[src/rtl/rifl_rx_frame_commit.sv]
// rifl_rx_frame_commit: assembles RX frames, strips header/CRC and queues good data payloads in a FIFO
module rifl_rx_frame_commit #(
  parameter int FRAME_WIDTH = 256,
  parameter int DWIDTH      = 64,
  parameter int CRC_WIDTH   = 12,
  parameter int DEPTH       = 4,
  parameter int CNT_W       = 16
) (
  input  logic                              clk,
  input  logic                              rst_n,
  input  logic                              rx_up,
  input  logic                              in_valid,
  input  logic                              in_sof,
  input  logic [DWIDTH-1:0]                 in_data,
  input  logic                              crc_good,
  input  logic                              isdata,
  output logic                              m_valid,
  input  logic                              m_ready,
  output logic [FRAME_WIDTH-3-CRC_WIDTH:0]  m_data,
  output logic [$clog2(DEPTH):0]            fifo_level,
  output logic                              overflow,
  output logic [CNT_W-1:0]                  drop_cnt
);
  localparam int N  = FRAME_WIDTH / DWIDTH;
  localparam int CW = N > 1 ? $clog2(N) : 1;
  localparam int AW = $clog2(DEPTH);
  localparam int PW = FRAME_WIDTH - 2 - CRC_WIDTH;
  localparam logic [0:0] IDLE    = 1'b0;
  localparam logic [0:0] COLLECT = 1'b1;
  localparam logic [CW-1:0] LAST = CW'(N - 1);
  localparam logic [AW:0] FULL_LVL = DEPTH[AW:0];
  logic [0:0] state;
  logic [CW-1:0] cnt;
  logic [FRAME_WIDTH-1:0] fbuf, frame;
  logic start, restart, abort, last, commit, pop, push, drop;
  logic [PW-1:0] mem [DEPTH];
  logic [AW-1:0] wp, rp;
  // frame-level decisions; the last beat is always the bottom slice, so the full frame is fbuf with in_data overlaid there
  always_comb begin
    start   = state == IDLE && in_valid && in_sof && rx_up;
    abort   = state == COLLECT && !rx_up;
    restart = state == COLLECT && rx_up && in_valid && in_sof;
    last    = N == 1 ? start : state == COLLECT && rx_up && in_valid && !in_sof && cnt == LAST;
    frame   = fbuf;
    frame[DWIDTH-1:0] = in_data;
    commit  = last && crc_good && isdata;
    pop     = m_valid && m_ready;
    push    = commit && (fifo_level != FULL_LVL || pop);
    drop    = abort || restart || (last && !crc_good) || (commit && !push);
  end
  // beat assembler: sof (re)starts at beat 0, link drop aborts
  always_ff @(posedge clk) begin
    if (!rst_n) begin
      state <= IDLE;
      cnt   <= '0;
    end else if (abort) begin
      state <= IDLE;
    end else if (start || restart) begin
      fbuf[FRAME_WIDTH-1 -: DWIDTH] <= in_data;
      cnt   <= CW'(1);
      state <= N == 1 ? IDLE : COLLECT;
    end else if (state == COLLECT && in_valid) begin
      fbuf[FRAME_WIDTH-1-int'(cnt)*DWIDTH -: DWIDTH] <= in_data;
      cnt   <= cnt + 1'b1;
      state <= cnt == LAST ? IDLE : COLLECT;
    end
  end
  // payload storage
  always_ff @(posedge clk) begin
    if (push) mem[wp] <= frame[FRAME_WIDTH-3:CRC_WIDTH];
  end
  // FIFO pointers, occupancy, sticky overflow and saturating drop counter
  always_ff @(posedge clk) begin
    if (!rst_n) begin
      wp         <= '0;
      rp         <= '0;
      fifo_level <= '0;
      overflow   <= 1'b0;
      drop_cnt   <= '0;
    end else begin
      if (push) wp <= wp + 1'b1;
      if (pop) rp <= rp + 1'b1;
      if (push != pop) fifo_level <= push ? fifo_level + 1'b1 : fifo_level - 1'b1;
      if (commit && !push) overflow <= 1'b1;
      if (drop && drop_cnt != '1) drop_cnt <= drop_cnt + 1'b1;
    end
  end
  assign m_valid = fifo_level != '0;
  assign m_data  = mem[rp];
endmodule

[config.mk]
export PLATFORM = ihp-sg13g2
export DESIGN_NAME = rifl_rx_frame_commit
export DESIGN_NICKNAME = d
export VERILOG_FILES = /design/src/rtl/rifl_rx_frame_commit.sv
export SDC_FILE = /design/constraint.sdc
export NUM_CORES = 1
export LEC_CHECK = 0
export BUFFER_PORTS_ARGS = -buffer_cell sg13g2_buf_2
export CORE_ASPECT_RATIO = 0.6
export CORE_MARGIN = 20
export CORE_UTILIZATION = 45
export DETAILED_ROUTE_END_ITERATION = 7
export SLEW_MARGIN = 0
export SYNTH_ARGS = -nofsm -noshare
export SYNTH_HDL_FRONTEND = slang
export SYNTH_SLANG_ARGS = --single-unit
[constraint.sdc]
create_clock -name clk -period 2.3 [get_ports clk]
set_clock_uncertainty 0.05 [all_clocks]
set_input_delay 0.23 -clock clk [delete_from_list [all_inputs] [get_ports clk]]
set_output_delay 0.23 -clock clk [all_outputs]
set_load 0.01 [all_outputs]
# After elaboration in Yosys (flattened, before gate mapping)
# Memory sizes are Yosys's and may differ from the RTL's. A register that Yosys moved wholly into a read port is not among the register bits.
# Cells that the tools add are included.
totals:
  register_bits: 283
  latchBits: 0
  mem_bits_rw: 968
  romBits: 0
  inputBits: 72
  n_memories: 1
memory_table:
  columns: ["name", "depth", "width", "rd", "rd_ports_with_merged_regs", "wr", "line", "text"]
  rows:
  - ["mem", 4, 242, 1, 1, 1, "36", "logic [PW-1:0] mem [DEPTH];"]
classes:
  n_addsub: 8
  multipliers: 0
  div_mod_pow: 0
  n_lt_le_gt_ge: 0
  n_eq_ne: 4
  n_shift: 2
  muxes: 13
  bitwise: 4
  n_reduce_logical: 32
ops:
  columns: ["cell", "n"]
  rows:
  - ["$shift A64 B33 Y319 const A", 1]
  - ["$shiftx A64 B33 Y319", 1]
  - ["$bwmux W256", 1]
  - ["$mux W256", 1]
  - ["$mux W64", 1]
  - ["$neg A9 Y33", 1]
  - ["$logic_and A1 B1 Y1", 17]
  - ["$add A16 B1 Y16 const B", 1]
  - ["$ne A16 B16 Y1 const B", 1]
  - ["$sub A8 B8 Y9 const A", 1]
  - ["$mux W2", 4]
  - ["$add A2 B1 Y2 const B", 3]
  - ["$logic_or A1 B1 Y1", 5]
  - ["$mux W1", 5]
  - ["$logic_not A1 Y1", 4]
  - ["$not A1 Y1", 4]
  - ["$reduce_and A4 Y1", 1]
  - ["$add A3 B1 Y3 const B", 1]
  - ["$mux W3", 1]
  - ["$ne A3 B3 Y1 const B", 1]
  - ["$reduce_and A3 Y1", 1]
  - ["$reduce_bool A3 Y1", 1]
  - ["$sub A3 B1 Y3 const B", 1]
  - ["$eq A2 B2 Y1 const B", 1]
  - ["other kinds (4)", 4]

# Depth between registers and ports, before layout
# Gate-level depths: netlist of run 1.
depth:
  ltp_word: 11
  mapped_depth: 11

# Least setup slack after synthesis of run 1
# Ideal clock, no wire load.
synth_path:
  path_kind: "register -> register"
  from: "register cnt[0]"
  to: "memory mem[1][100] (netlist bit)"
  setup_time_ps: 118
  arrival_ps: 1388
  t_required_ps: 2132
  path_slack_ps: 744
  stages_incl_launch_ff: 12
  path_cell_list: "dfrbpq_1 buf_16 nand4_1 or4_1 buf_4 nor2_2 nand2_2 or2_2 buf_16 buf_16 buf_16 mux2_1"
synth_via:
  elab_chain_cells: 7
synth_lines:
  columns: ["item", "line", "text"]
  rows:
  - ["start, declared", "33", "logic [CW-1:0] cnt;"]
  - ["start signal, assigned", "64", "cnt <= cnt + 1'b1;"]
  - ["$eq A2 B2 Y1", "43", "last = N == 1 ? start : state == COLLECT && rx_up && in_valid && !in_sof && cnt == LAST;"]
  - ["$logic_and A1 B1 Y1", "43", null]
  - ["$logic_and A1 B1 Y1 (2 in a row)", "46", "commit = last && crc_good && isdata;"]
  - ["$logic_and A1 B1 Y1", "48", "push = commit && (fifo_level != FULL_LVL || pop);"]
  - ["$mux W1", "70", "if (push) mem[wp] <= frame[FRAME_WIDTH-3:CRC_WIDTH];"]
  - ["$mux W1 (implied by the code)", "70", null]
  - ["end, declared", "36", null]
# Every way passes these cells.

# Final worst setup path of run 1
layout_path:
  from: "register cnt[0]"
  to: "memory mem[1][137] (netlist bit)"
# The elaborated chain is that of the path after synthesis.

==> results.md, run 1 <==
- The worst min-delay path class is in2reg.
- Including well taps, the total number of placed cells is ~4600.
- For this run, the number of Yosys warnings is 1.
- The final critical path time including I/O delays and setup is 2.056 ns.
- After detailed routing, the average wire length per cell comes to 35.49 um.
- Pin placement for this block handled 335 I/O pins.
- The number of buffers between clock root and the deepest sink is 4.
- At the end of the flow the core is filled with cells to 0.5525.
- The worst hold path was traced through 7 stages.
- Summing over every cut layer, the via total after detailed routing is ~27000.
- The checks that failed: max-fanout violations.
- Entering global routing, the biggest net connects 17 pins.
- The final-report hold violation count was 0.
- For the worst setup path, the data required time is 2.55 ns.
- The share of the clock period used by the worst path is 0.8938.
- Dividing the synthesized area by the synthesized cell count gives 29.88 um^2.
- The net count of the finished layout is 4930.
- The area of placed instances is ~100000 um^2.
- In this run, the number of DRC markers left after iteration 0 of detailed routing was 815.
- The placeable core area is 208700 um^2.
- The sum of Metal4 wire segment lengths after detailed routing is 288 um.
- The congestion estimate from routability-driven global placement came to 0.5061.
- For this configuration, the core starts out at a cell density of 0.4570.
- The headroom to the max-slew limit is 0.8305.
- The detail route stage leaves a number of antenna-violating nets equal to 0.
- At the worst endpoint, the arrival time is 2.30 ns.
- Summed over all cells, the static leakage comes to 6717 nW.
- The area growth from synthesis to layout is 20.89%.
- Setup slack closes at 0.2442 ns.
- Of the post-synthesis cell area, the dominant cell type holds 0.6096.
- The worst reg-to-reg path cell count is 9.
- The number of buffers added by the clock tree synthesis step is 198.
- The max capacitance violation total is 0.
- Setup repair after global routing left no endpoint under its margin.
- The total setup violations reported at the end of the flow is 0.
- The critical path launch point type is a register.
- The summed negative setup slack over all endpoints is 0 ns.
- Using the TritonRoute via totals, the vias-per-cell ratio works out to 5.628.
- The repair_antennas step left the layout with diodes totalling 0.
- The leading cell type in the layout, fill and taps excluded is sg13g2_tiehi.
- The global-route wire length before repair is between 200 and 300 mm.
- The H-tree generated during clock tree synthesis spans 5 levels.
- The max-fanout violation count came to 1.
- The main flop type after synthesis is sg13g2_dfrbpq_1.
- In this run the critical register-to-register path is captured at mem[1][137].
- The root buffer cell chosen for the clock tree is sg13g2_buf_16.
- In this run the cell area of the synthesized design comes to 95390 um^2.
- The power density relative to cell area is 424.5 nW/um^2.
- The floorplan step set the die width to 634.4 um.
- The cell area after layout is 115300 um^2.
- The worst setup path startpoint is cnt[0].
- The worst-skew pair later-pin latency is 0.43 ns.
- The top cell types in the final layout, fill and taps aside, are sg13g2_tiehi (1187), sg13g2_dfrbpq_1 (1186), sg13g2_mux2_1 (1160), sg13g2_buf_2 (433), sg13g2_mux4_1 (242).
- The clock-pin slew of the registers on the worst-case setup and hold paths is 0.03 ns.
- The worst-case setup slack after placement is ~0.22 ns.
- The design draws slightly below 50 mW.
- The beginning of the worst register-to-register path is cnt[0].
- The sequential element share of the synthesized area is 0.6096.
- Synthesis inferred 1187 register bits.
- In the post-synthesis netlist, the biggest area contributors are sg13g2_dfrbpq_1 (61%), sg13g2_mux2_1 (22%), sg13g2_mux4_1 (9.7%).
- The height of the chip is around 400 um.
- The sink count of the clock tree is ~1200.
- The distinct cell type count after synthesis is 34.
- The final-layout worst hold slack is around 0.21 ns.
- The capture point of the worst path is mem[1][137].
- Summed over all layers, the routed wires come to 172.8 mm.
- The worst register-to-register path has a setup slack of around 0.24 ns.
- In the final layout, the multi-input gates occupy 31620 um^2.
- The total grt overflow is 0.
- The die area is around 250000 um^2.
- In the routed design, unresolved DRC markers number 0.
- The critical setup path kind is reg2reg.
- The number of cells produced by synthesis is 3192.
- The number of tapcells is 0.
- The site row count is 93.
- The filler-free cell count of the finished design is 4868.
- The initial antenna violation count is 0.
- Fill cells in the final layout number 10186.
- The worst setup path is captured at a register.
- The overall global routing resource usage is 0.08756.
- The area taken by flip-flops and latches is approximately 58000 um^2.
- The number of pins exceeding their max-slew limit in the final report is 0.
- The flow ran to the end, but the final reports show violations.
- The half-perimeter wire length after detailed placement is approximately 130 mm.
- For the pin with the worst max-slew slack, the measured transition is approximately 0.43 ns.
- The peak supply drop is 8.213 mV.
- Of all nets on the critical path, the largest fanout is 8.
- In the final layout, the share of cells above drive strength 1 is 0.1444.
- The wire length the detailed router placed on Metal2 is 84.55 mm.
- The largest area contributor in the synthesized netlist is sg13g2_dfrbpq_1.
- The highest attainable clock frequency is about 500 MHz.
- TritonCTS built the clock tree.
- Wire segments on Metal3 add up to between 80 and 90 mm in the final route.
- The first-pass iteration count of the detailed router is 4.
- The quantity of I/O buffers inserted on ports is between 300 and 400.
- The via count of the first global-routing pass is 31453.
logic make-up (layout without fill, tap and decap cells):
| group | count (synthesis) | in the layout | share of synthesized area |
|---|---|---|---|
| AO/OA/AOI/OAI | 30 | 30 | 0.003309 |
| XOR/XNOR | 12 | 12 | 0.001826 |
| buffers and inverters | 469 | 959 | 0.05891 |
| flip-flops | 1187 | 1187 | 0.6096 |
| multiplexers | 1402 | 1402 | 0.3173 |
| other | 1 | 1187 | 0.00007608 |
| AND/OR/NAND/NOR | 91 | 91 | 0.008997 |
worst max-delay path: stages (launching register included):
cell and delay, ns:
sg13g2_dfrbpq_1 0.26, sg13g2_nand4_1 0.21, sg13g2_or4_1 0.32, sg13g2_nor2_2 0.21
sg13g2_nand2_2 0.09, sg13g2_or2_2 0.20, sg13g2_buf_4 0.14, sg13g2_buf_1 0.13
sg13g2_buf_2 0.16, sg13g2_mux2_1 0.16
timing repair:
action	4_1_cts	5_1_grt
setup buffers	0	0
endpoints found under the setup margin	0	34
endpoints found under the hold margin	383	0
gates resized for setup	0	2
hold buffers	72	0
synth_stat cells, drive strengths merged, types with 2 or more instances:
cell,number
nand4,5
nand3,13
inv,12
xnor2,10
a21oi,17
and4,5
nor4,4
nor3,9
xor2,2
and3,3
nand3b,3
buf,457
and2,6
dfrbpq,1187
mux4,242
nor2,24
a221oi,6
o21ai,5
nand2,16
mux2,1160
worst min-delay path by stage:
stage	end	startpoint
floorplan	overflow	overflow
global placement	overflow	overflow
detailed placement	mem[0][37]	mem[0][37]
CTS	fifo_level[0]	isdata
global route	fifo_level[0]	isdata
finish	fifo_level[0]	isdata
layout make-up:
cell class / instances / share of cell area
Tie cell: 1187 / 0.07470
Multi-Input combinational cell: 1535 / 0.2742
Inverter: 12 / 0.0005664
Sequential cell: 1187 / 0.5043
Timing Repair Buffer: 737 / 0.06371
Clock buffer: 210 / 0.08260
where the power goes:
group | switching (mW) | internal [mW]
Combinational | 0.396 | 0.227
Clock | 6.50 | 13.3
Sequential | 0.233 | 28.3
state kept, by name, summed over array words and instances, names as in the netlist, named ones only:
name,flops
fbuf,190
overflow,1
cnt,2
drop_cnt,16
rp,2
mem,968
wp,2
fifo_level,3
state,1
layer usage:
metal / global-route usage / share of wire
Metal2: 0.1887 / 0.49
Metal4: 0 / 0.0017
Metal3: 0.1631 / 0.51
Metal5: 0 / 0
(Power assumes the default switching activity.)
==> inputs of run 2 (changes only) <==
--- a/config.mk
+++ b/config.mk
@@ -10,6 +10,7 @@
 export CORE_MARGIN = 20
 export CORE_UTILIZATION = 45
 export DETAILED_ROUTE_END_ITERATION = 7
+export PLACE_DENSITY = 0.76
 export SLEW_MARGIN = 0
 export SYNTH_ARGS = -nofsm -noshare
 export SYNTH_HDL_FRONTEND = slang
==> run 2 against run 1 <==
  * The run still ends with max-fanout violations unresolved
  * Via count up 1.8%
  * Clock-buffer cell count did not move
  * Final area hardly changed
  * Sequential cell count stayed put
  * Global-route usage fell by 0.074 points
  * Worst setup slack worse by 0.038 ns
  * Sequential power is essentially flat
  * Die area unchanged
  * Register-to-register slack worse by 0.04 ns
  * Critical path type is now reg2out
  * Non-clock buffer count grew 7
  * Critical path depth down 3
==> results.md, run 2 (synthesis gave the netlist of run 1 again) <==
- The run finished, with violations left.
- The final reports fail on max-fanout violations.
- The critical setup path kind is reg2out.
- The share of the clock period used by the worst path came to 0.9103 (+0.01652).
- The CTS tree is built.
- Setup repair after global routing left no endpoint under its margin.
- The worst-skew pair later-pin latency is 0.44 ns (about the same).
- mem holds more flip-flops than any other register.
- The total grt overflow is 0 (unchanged).
- The total of fill cells in the finished design came to 10034 (-1.5%).
- The internal reg-to-reg setup slack was 0.21 ns (-0.04 ns).
- The global-route wire length before repair is 255.4 mm (about the same).
- The number of tapcells is 0 (unchanged).
- The nature of the critical path endpoint is an output port.
- The number of top-level design ports came to 335 (unchanged).
- The largest registers in the layout are mem: 968 flops, fbuf: 190 flops, drop_cnt: 16 flops.
- The via count of the first global-routing pass is 31878 (+1.4%).
- The headroom to the max-slew limit was 0.8348 (+0.004282).
- The overall global routing resource usage is 0.08681 (-0.0007423).
- The placeable core area is 208700 um^2 (unchanged).
- The initial DRC count is 855 (+4.9%).
- The area growth from synthesis to layout is 20.95% (about the same).
- The number of nets in the layout is 4937 (+0.14%).
- The max capacitance violation total is 0 (unchanged).
- The quantity of I/O buffers inserted on ports is 334 (unchanged).
- The mean routed wirelength per cell came to 35.32 um (-0.47%).
- The multi-input logic area is 31630 um^2 (about the same).
- The global placer's final weighted congestion is 0.5141 (+1.6%).
- The via density per instance is 5.721 (+1.6%).
- The worst min-delay path class is in2reg.
- The sink count of the clock tree came to 1187 (unchanged).
- The H-tree depth reported by CTS is 5 (unchanged).
- The number of nets still failing antenna checks after routing is 0 (unchanged).
- The buffer cell driving the clock tree root is sg13g2_buf_16.
- The share of cells above drive strength 1 is 0.1424 (-0.002054).
- The half-perimeter wire length after detailed placement is 128.5 mm (-0.84%).
- The number of flip-flops under the largest register name is 968 (unchanged).
- The number of pins exceeding their max-slew limit in the final report is 0 (unchanged).
- The number of antenna cells inserted is 0 (unchanged).
- The area taken by flip-flops and latches was 58150 um^2 (unchanged).
- The height of the chip was 396.6 um (unchanged).
- The maximum fanout count along the critical path is 8 (unchanged).
- The final-layout worst hold slack is 0.1972 ns (-0.01397 ns).
- The required time at the worst-slack endpoint is 2.02 ns (-0.53 ns).
- The library cell used most frequently in the layout, excluding fill and tap cells, is sg13g2_tiehi.
- In the layout the commonest cells are sg13g2_tiehi (1187), sg13g2_dfrbpq_1 (1186), sg13g2_mux2_1 (1160), sg13g2_buf_2 (423), sg13g2_mux4_1 (242).
- The power density relative to cell area is 423.9 nW/um^2 (-0.13%).
- The number of buffers added by the clock tree synthesis step is 198 (unchanged).
- The number of remaining DRC errors is 0 (unchanged).
- The site row count is 93 (unchanged).
- The actual transition at the worst max-transition pin is 0.4143 ns (-0.01073 ns).
- The post-CTS setup buffer count came to 0 (unchanged).
- The sum of routed wire length over all layers is 172.2 mm (-0.33%).
- The critical path launch point type is a register.
- The final-report hold violation count is 0 (unchanged).
- The effective utilization at floorplan is 0.4570 (unchanged).
- The total setup violations reported at the end of the flow is 0 (unchanged).
- The peak supply drop was 7.058 mV (-14%).
- The pin count of the biggest net entering global routing is 17 (unchanged).
- The routed via count is 27888 (+1.8%).
- The highest attainable clock frequency is 477.6 MHz (-1.8%).
- The number of buffers between clock root and the deepest sink came to 4 (unchanged).
- The initial antenna violation count was 0 (unchanged).
- The die area is 251600 um^2 (unchanged).
- The die outline width is 634.4 um (unchanged).
- The leakage component of the power came to 6736 nW (+0.27%).
- The final critical path time including I/O delays and setup is 2.094 ns (+0.03799 ns).
- The first-pass iteration count of the detailed router is 5 (+1).
- The summed negative setup slack over all endpoints came to 0 ns (unchanged).
- The max-fanout violation count is 1 (unchanged).
- The data arrival time of the critical path is 1.81 ns (-0.49 ns).
- The clock-pin slew of the registers on the worst-case setup and hold paths is 0.02 ns (about the same).
[run 2: cell count changes in the layout (fill, tap and decap cells not counted)]
cell | before | now
sg13g2_buf_1 | 180 | 198
sg13g2_buf_2 | 433 | 423
sg13g2_buf_4 | 32 | 30
sg13g2_buf_8 | 20 | 22
sg13g2_dlygate4sd3_1 | 72 | 71
sg13g2_nor4_1 | 2 | 1
sg13g2_nor4_2 | 2 | 3
[run 2: what timing repair did]
item                       4_1_cts  5_1_grt
setup endpoints to repair        1       46
resized for setup                1        2
hold endpoints to repair       404        0
hold buffers                    71        0
pin swaps                        0        0
[run 2: final timing paths]
check	start	endpoint	depth (start not counted)
worst min-delay path	isdata	fifo_level[0]	7
worst max register to register	cnt[0]	mem[0][2]	7
worst min register to register	overflow	overflow	2
worst max-delay path	register	m_data[210]	6
[run 2: layer usage]
layer,wire length (um),GRT usage,up-vias
Metal5,0,0,-
Metal4,344,0,0
Metal3,86030,0.1599,97
Metal2,85840,0.1893,12937
Metal1,-,-,14854
[run 2: power breakdown]
part	internal [mW]	switching, mW
clock	13.3	6.44
combinational	0.229	0.398
sequential	28.3	0.242
[run 2: metrics by stage]
| step | utilization | setup slack, ns | cells | power [mW] | instance area (um^2) |
|---|---|---|---|---|---|
| 2_1_floorplan | - | 0.7438 | 4378 | 29.17 | 104000 |
| 3_3_place_gp | 0.5015 | 0.1271 | 4594 | 29.27 | 104700 |
| 3_5_place_dp | 0.5015 | 0.1093 | 4594 | 29.29 | 104700 |
| 4_1_cts | 0.5527 | 0.003108 | 4875 | 49.02 | 115400 |
| 5_1_grt | 0.5527 | 0.006536 | 4875 | 49.91 | 115400 |
| 6_report | 0.5527 | 0.2063 | 4875 | 48.91 | 115400 |
[run 2: final cells by class]
type | count | share of cell area
sequential | 1187 | 0.5040
clock buffer | 210 | 0.08256
tie | 1187 | 0.07467
multi-input combinational | 1535 | 0.2741
timing repair buffer | 744 | 0.06404
inverter | 12 | 0.0005662
[run 2: critical path, stage by stage (launching register included)]
cell and delay [ns]:
sg13g2_dfrbpq_1 0.20, sg13g2_buf_4 0.16, sg13g2_buf_2 0.21, sg13g2_buf_4 0.22, sg13g2_buf_1 0.20, sg13g2_mux4_1 0.29, sg13g2_buf_2 0.10
==> inputs of run 3 (changes only) <==
--- a/config.mk
+++ b/config.mk
@@ -6,11 +6,10 @@
 export NUM_CORES = 1
 export LEC_CHECK = 0
 export BUFFER_PORTS_ARGS = -buffer_cell sg13g2_buf_2
-export CORE_ASPECT_RATIO = 0.6
 export CORE_MARGIN = 20
-export CORE_UTILIZATION = 45
+export CORE_UTILIZATION = 50
 export DETAILED_ROUTE_END_ITERATION = 7
-export PLACE_DENSITY = 0.76
+export PLACE_DENSITY = 0.82
 export SLEW_MARGIN = 0
 export SYNTH_ARGS = -nofsm -noshare
 export SYNTH_HDL_FRONTEND = slang
==> run 3 against run 2 <==
  * Register-to-register slack about the same
  * Power decreased by 0.37%
  * First-iteration DRC count increased by 25%
  * The flow still finishes with violations (max-fanout violations)
  * Critical path depth increased by 3
  * Clock-buffer cell count unchanged
  * Non-clock buffer count unchanged
  * Critical endpoint is now mem[3][203]
  * Hold slack improved by 0.0018 ns
  * Routed wire length decreased by 5.3%
  * Sequential share of layout area increased by 0.078 points
  * Worst setup slack improved by 0.0014 ns
==> results.md, run 3 (synthesis gave the netlist of run 1 again) <==
- The run finished, with violations left.
- The final reports fail on max-fanout violations.
- The worst reg-to-reg path cell count is 9 (+2).
- The global placer's final weighted congestion was 0.5265 (+2.4%).
- The peak supply drop is 7.695 mV (+9.0%).
- The via count of the first global-routing pass was 31498 (-1.2%).
- The register with the most flip-flops in the final layout is mem.
- The number of nets in the layout is 4937 (unchanged).
- In this run the critical register-to-register path is captured at mem[3][203].
- The cell sitting at the root of the clock tree is a sg13g2_buf_16.
- STA classifies the critical path startpoint as a register.
- The number of top-level design ports came to 335 (unchanged).
- The share of the clock period used by the worst path is 0.9097 (about the same).
- The required time at the worst-slack endpoint is 2.55 ns (+0.53 ns).
- The placeable core area was 188000 um^2 (-9.9%).
- The proportion of power drawn by combinational gates was 0.013 (about the same).
- The final-report hold violation count came to 0 (unchanged).
- STA classifies the critical path endpoint as a register.
- The portion of total power attributed to the clock network is 0.401 (-0.002).
- The share of cells above drive strength 1 is 0.1381 (-0.004308).
- The number of flip-flops under the largest register name came to 968 (unchanged).
- The number of buffers between clock root and the deepest sink is 4 (unchanged).
- The routed via count was 27797 (-0.33%).
- The leakage component of the power is 5503 nW (-18%).
- The maximum fanout count along the critical path is 8 (unchanged).
- The data arrival time of the critical path was 2.34 ns (+0.53 ns).
- TritonCTS built the clock tree.
- The clock-pin slew of the registers on the worst-case setup and hold paths came to 0.02 ns (about the same).
- The area growth from synthesis to layout is 20.76%.
- The post-layout utilization of the core is 0.6127 (+0.05992).
- The via density per instance is 5.702 (-0.33%).
- The worst register-to-register path begins at cnt[0].
- The internal power contribution is 41.81 mW (about the same).
- The internal reg-to-reg setup slack is 0.21 ns (about the same).
- The power density relative to cell area is 423.0 nW/um^2 (-0.21%).
- The headroom to the max-slew limit is 0.8252 (-0.009511).
- The top cell types in the final layout, fill and taps aside, are sg13g2_dfrbpq_1 (1187), sg13g2_tiehi (1187), sg13g2_mux2_1 (1160), sg13g2_buf_2 (416), sg13g2_mux4_1 (242).
- The number of remaining DRC errors was 0 (unchanged).
- The final critical path time including I/O delays and setup came to 2.092 ns (-0.001424 ns).
- The path class of the tightest hold or removal check is in2reg.
- The actual transition at the worst max-transition pin came to 0.4382 ns (+0.02385 ns).
- The overall global routing resource usage is 0.09103 (+0.004217).
- The die outline width came to 476.8 um (-25%).
- The area of placed instances came to 104500 um^2 (-0.17%).
- The total grt overflow came to 0 (unchanged).
- The cell area after layout is 115200 um^2 (-0.16%).
- The height of the chip is 476.8 um (+20%).
- The first-pass iteration count of the detailed router is 5 (unchanged).
- The instance count along the most critical hold path was 5 (-2).
- The sink of the worst hold path is overflow.
- The critical setup path kind is reg2reg.
- The switching power as a share of total power was 0.1417 (-0.003037).
- The initial DRC count is 1071 (+25%).
- The max-fanout violation count is 1 (unchanged).
- The H-tree depth reported by CTS is 5 (unchanged).
- The number of tapcells was 0 (unchanged).
- The effective utilization at floorplan came to 0.5074 (+0.05034).
- The global-route wire length before repair is 245.2 mm (-4.0%).
- The worst-skew pair later-pin latency was 0.42 ns (-0.02 ns).
- In the final layout, the registers with the most flip-flops are mem: 968 flops, fbuf: 190 flops, drop_cnt: 16 flops.
- The sum of routed wire length over all layers is 163.0 mm (-5.3%).
- The summed negative setup slack over all endpoints came to 0 ns (unchanged).
- The highest attainable clock frequency is 477.9 MHz (about the same).
- The half-perimeter wire length after detailed placement is 120.7 mm (-6.1%).
- The initial antenna violation count is 1 (+1).
- The site row count is 114 (+23%).
- The sequential group share of total power is 0.586 (+0.002).
- The quantity of I/O buffers inserted on ports came to 334 (unchanged).
- The sink count of the clock tree is 1187 (unchanged).
- The beginning of the worst hold path is isdata.
- The net switching power figure is 6.907 mW (-2.5%).
- Setup repair after global routing left no endpoint under its margin.
- The number of nets still failing antenna checks after routing was 0 (unchanged).
- The number of buffers added by the clock tree synthesis step was 198 (unchanged).
- The die area is 227300 um^2 (-9.7%).
- The pin count of the biggest net entering global routing is 17 (unchanged).
- The mean routed wirelength per cell is 33.44 um (-5.3%).
- The number of pins exceeding their max-slew limit in the final report was 0 (unchanged).
- The total setup violations reported at the end of the flow came to 0 (unchanged).
- The max capacitance violation total is 0 (unchanged).
- The number of antenna cells inserted is 0 (unchanged).
run 3: cell count changes in the layout (fill, tap and decap cells not counted):
| cell | delta |
|---|---|
| sg13g2_buf_1 | +20 |
| sg13g2_buf_8 | -8 |
| sg13g2_buf_2 | -7 |
| sg13g2_buf_4 | -5 |
| sg13g2_dfrbpq_1 | +1 |
| sg13g2_dfrbpq_2 | -1 |
run 3: worst max-delay path, stage by stage, from the launching register on:
cell and delay [ns]:
sg13g2_dfrbpq_1 0.26, sg13g2_nand4_1 0.22, sg13g2_or4_1 0.30, sg13g2_nor2_2 0.15, sg13g2_nand3_1 0.18, sg13g2_buf_4 0.17
sg13g2_buf_2 0.10, sg13g2_buf_1 0.18, sg13g2_buf_2 0.20, sg13g2_mux2_1 0.16
run 3: what timing repair did:
| action | CTS | global route |
|---|---|---|
| hold buffers | 71 | 0 |
| setup endpoints to repair | 0 | 38 |
| hold endpoints to repair | 408 | 0 |
| setup buffers | 0 | 0 |
| resized for setup | 0 | 3 |
run 3: final cells by class:
| type | instances | area [um^2] |
|---|---|---|
| Inverter | 12 | 65.32 |
| Clock buffer | 210 | 9526 |
| Tie cell | 1187 | 8615 |
| Sequential cell | 1187 | 58150 |
| Timing Repair Buffer | 744 | 7209 |
| Fill cell | 8144 | 72830 |
| Multi-Input combinational cell | 1535 | 31630 |
run 3: how the worst max path moves through the flow:
stage                        start           to  slack (ns)
final                       cnt[0]  mem[3][203]        0.21
after global routing        cnt[0]  mem[3][205]        0.05
after CTS                   cnt[0]   mem[0][92]        0.12
after detailed placement  crc_good  mem[0][152]        0.12
after global placement    crc_good  mem[0][154]        0.17
after floorplan             cnt[0]  mem[1][100]        0.74
run 3: per-stage QoR:
stage	hold WS, ns	total power, mW	setup slack [ns]	std cells
2_1_floorplan	0.2451	29.17	0.7438	4378
4_1_cts	0.07306	48.79	0.1161	4875
6_report	0.1989	48.73	0.2077	4875
3_3_place_gp	0.2377	29.24	0.1724	4593
3_5_place_dp	0.2427	29.26	0.1172	4594
5_1_grt	0.1036	49.66	0.05422	4875
run 3: layer usage:
metal / vias to the layer above / GRT usage / routed length [um]
Metal2: 12755 / 0.2196 / 88370
Metal5: - / 0 / 0
Metal3: 189 / 0.1504 / 73330
Metal4: 0 / 0.0003994 / 1300
Metal1: 14853 / - / -
run 3: power groups by stage:
stage / clock, mW / sequential (mW) / combinational, mW
6_report: 19.6 / 28.5 / 0.621
5_1_grt: 20.4 / 28.6 / 0.704
4_1_cts: 19.7 / 28.5 / 0.579
3_5_place_dp: 0 / 28.8 / 0.500
3_3_place_gp: 0 / 28.8 / 0.491
2_1_floorplan: 0 / 28.6 / 0.616
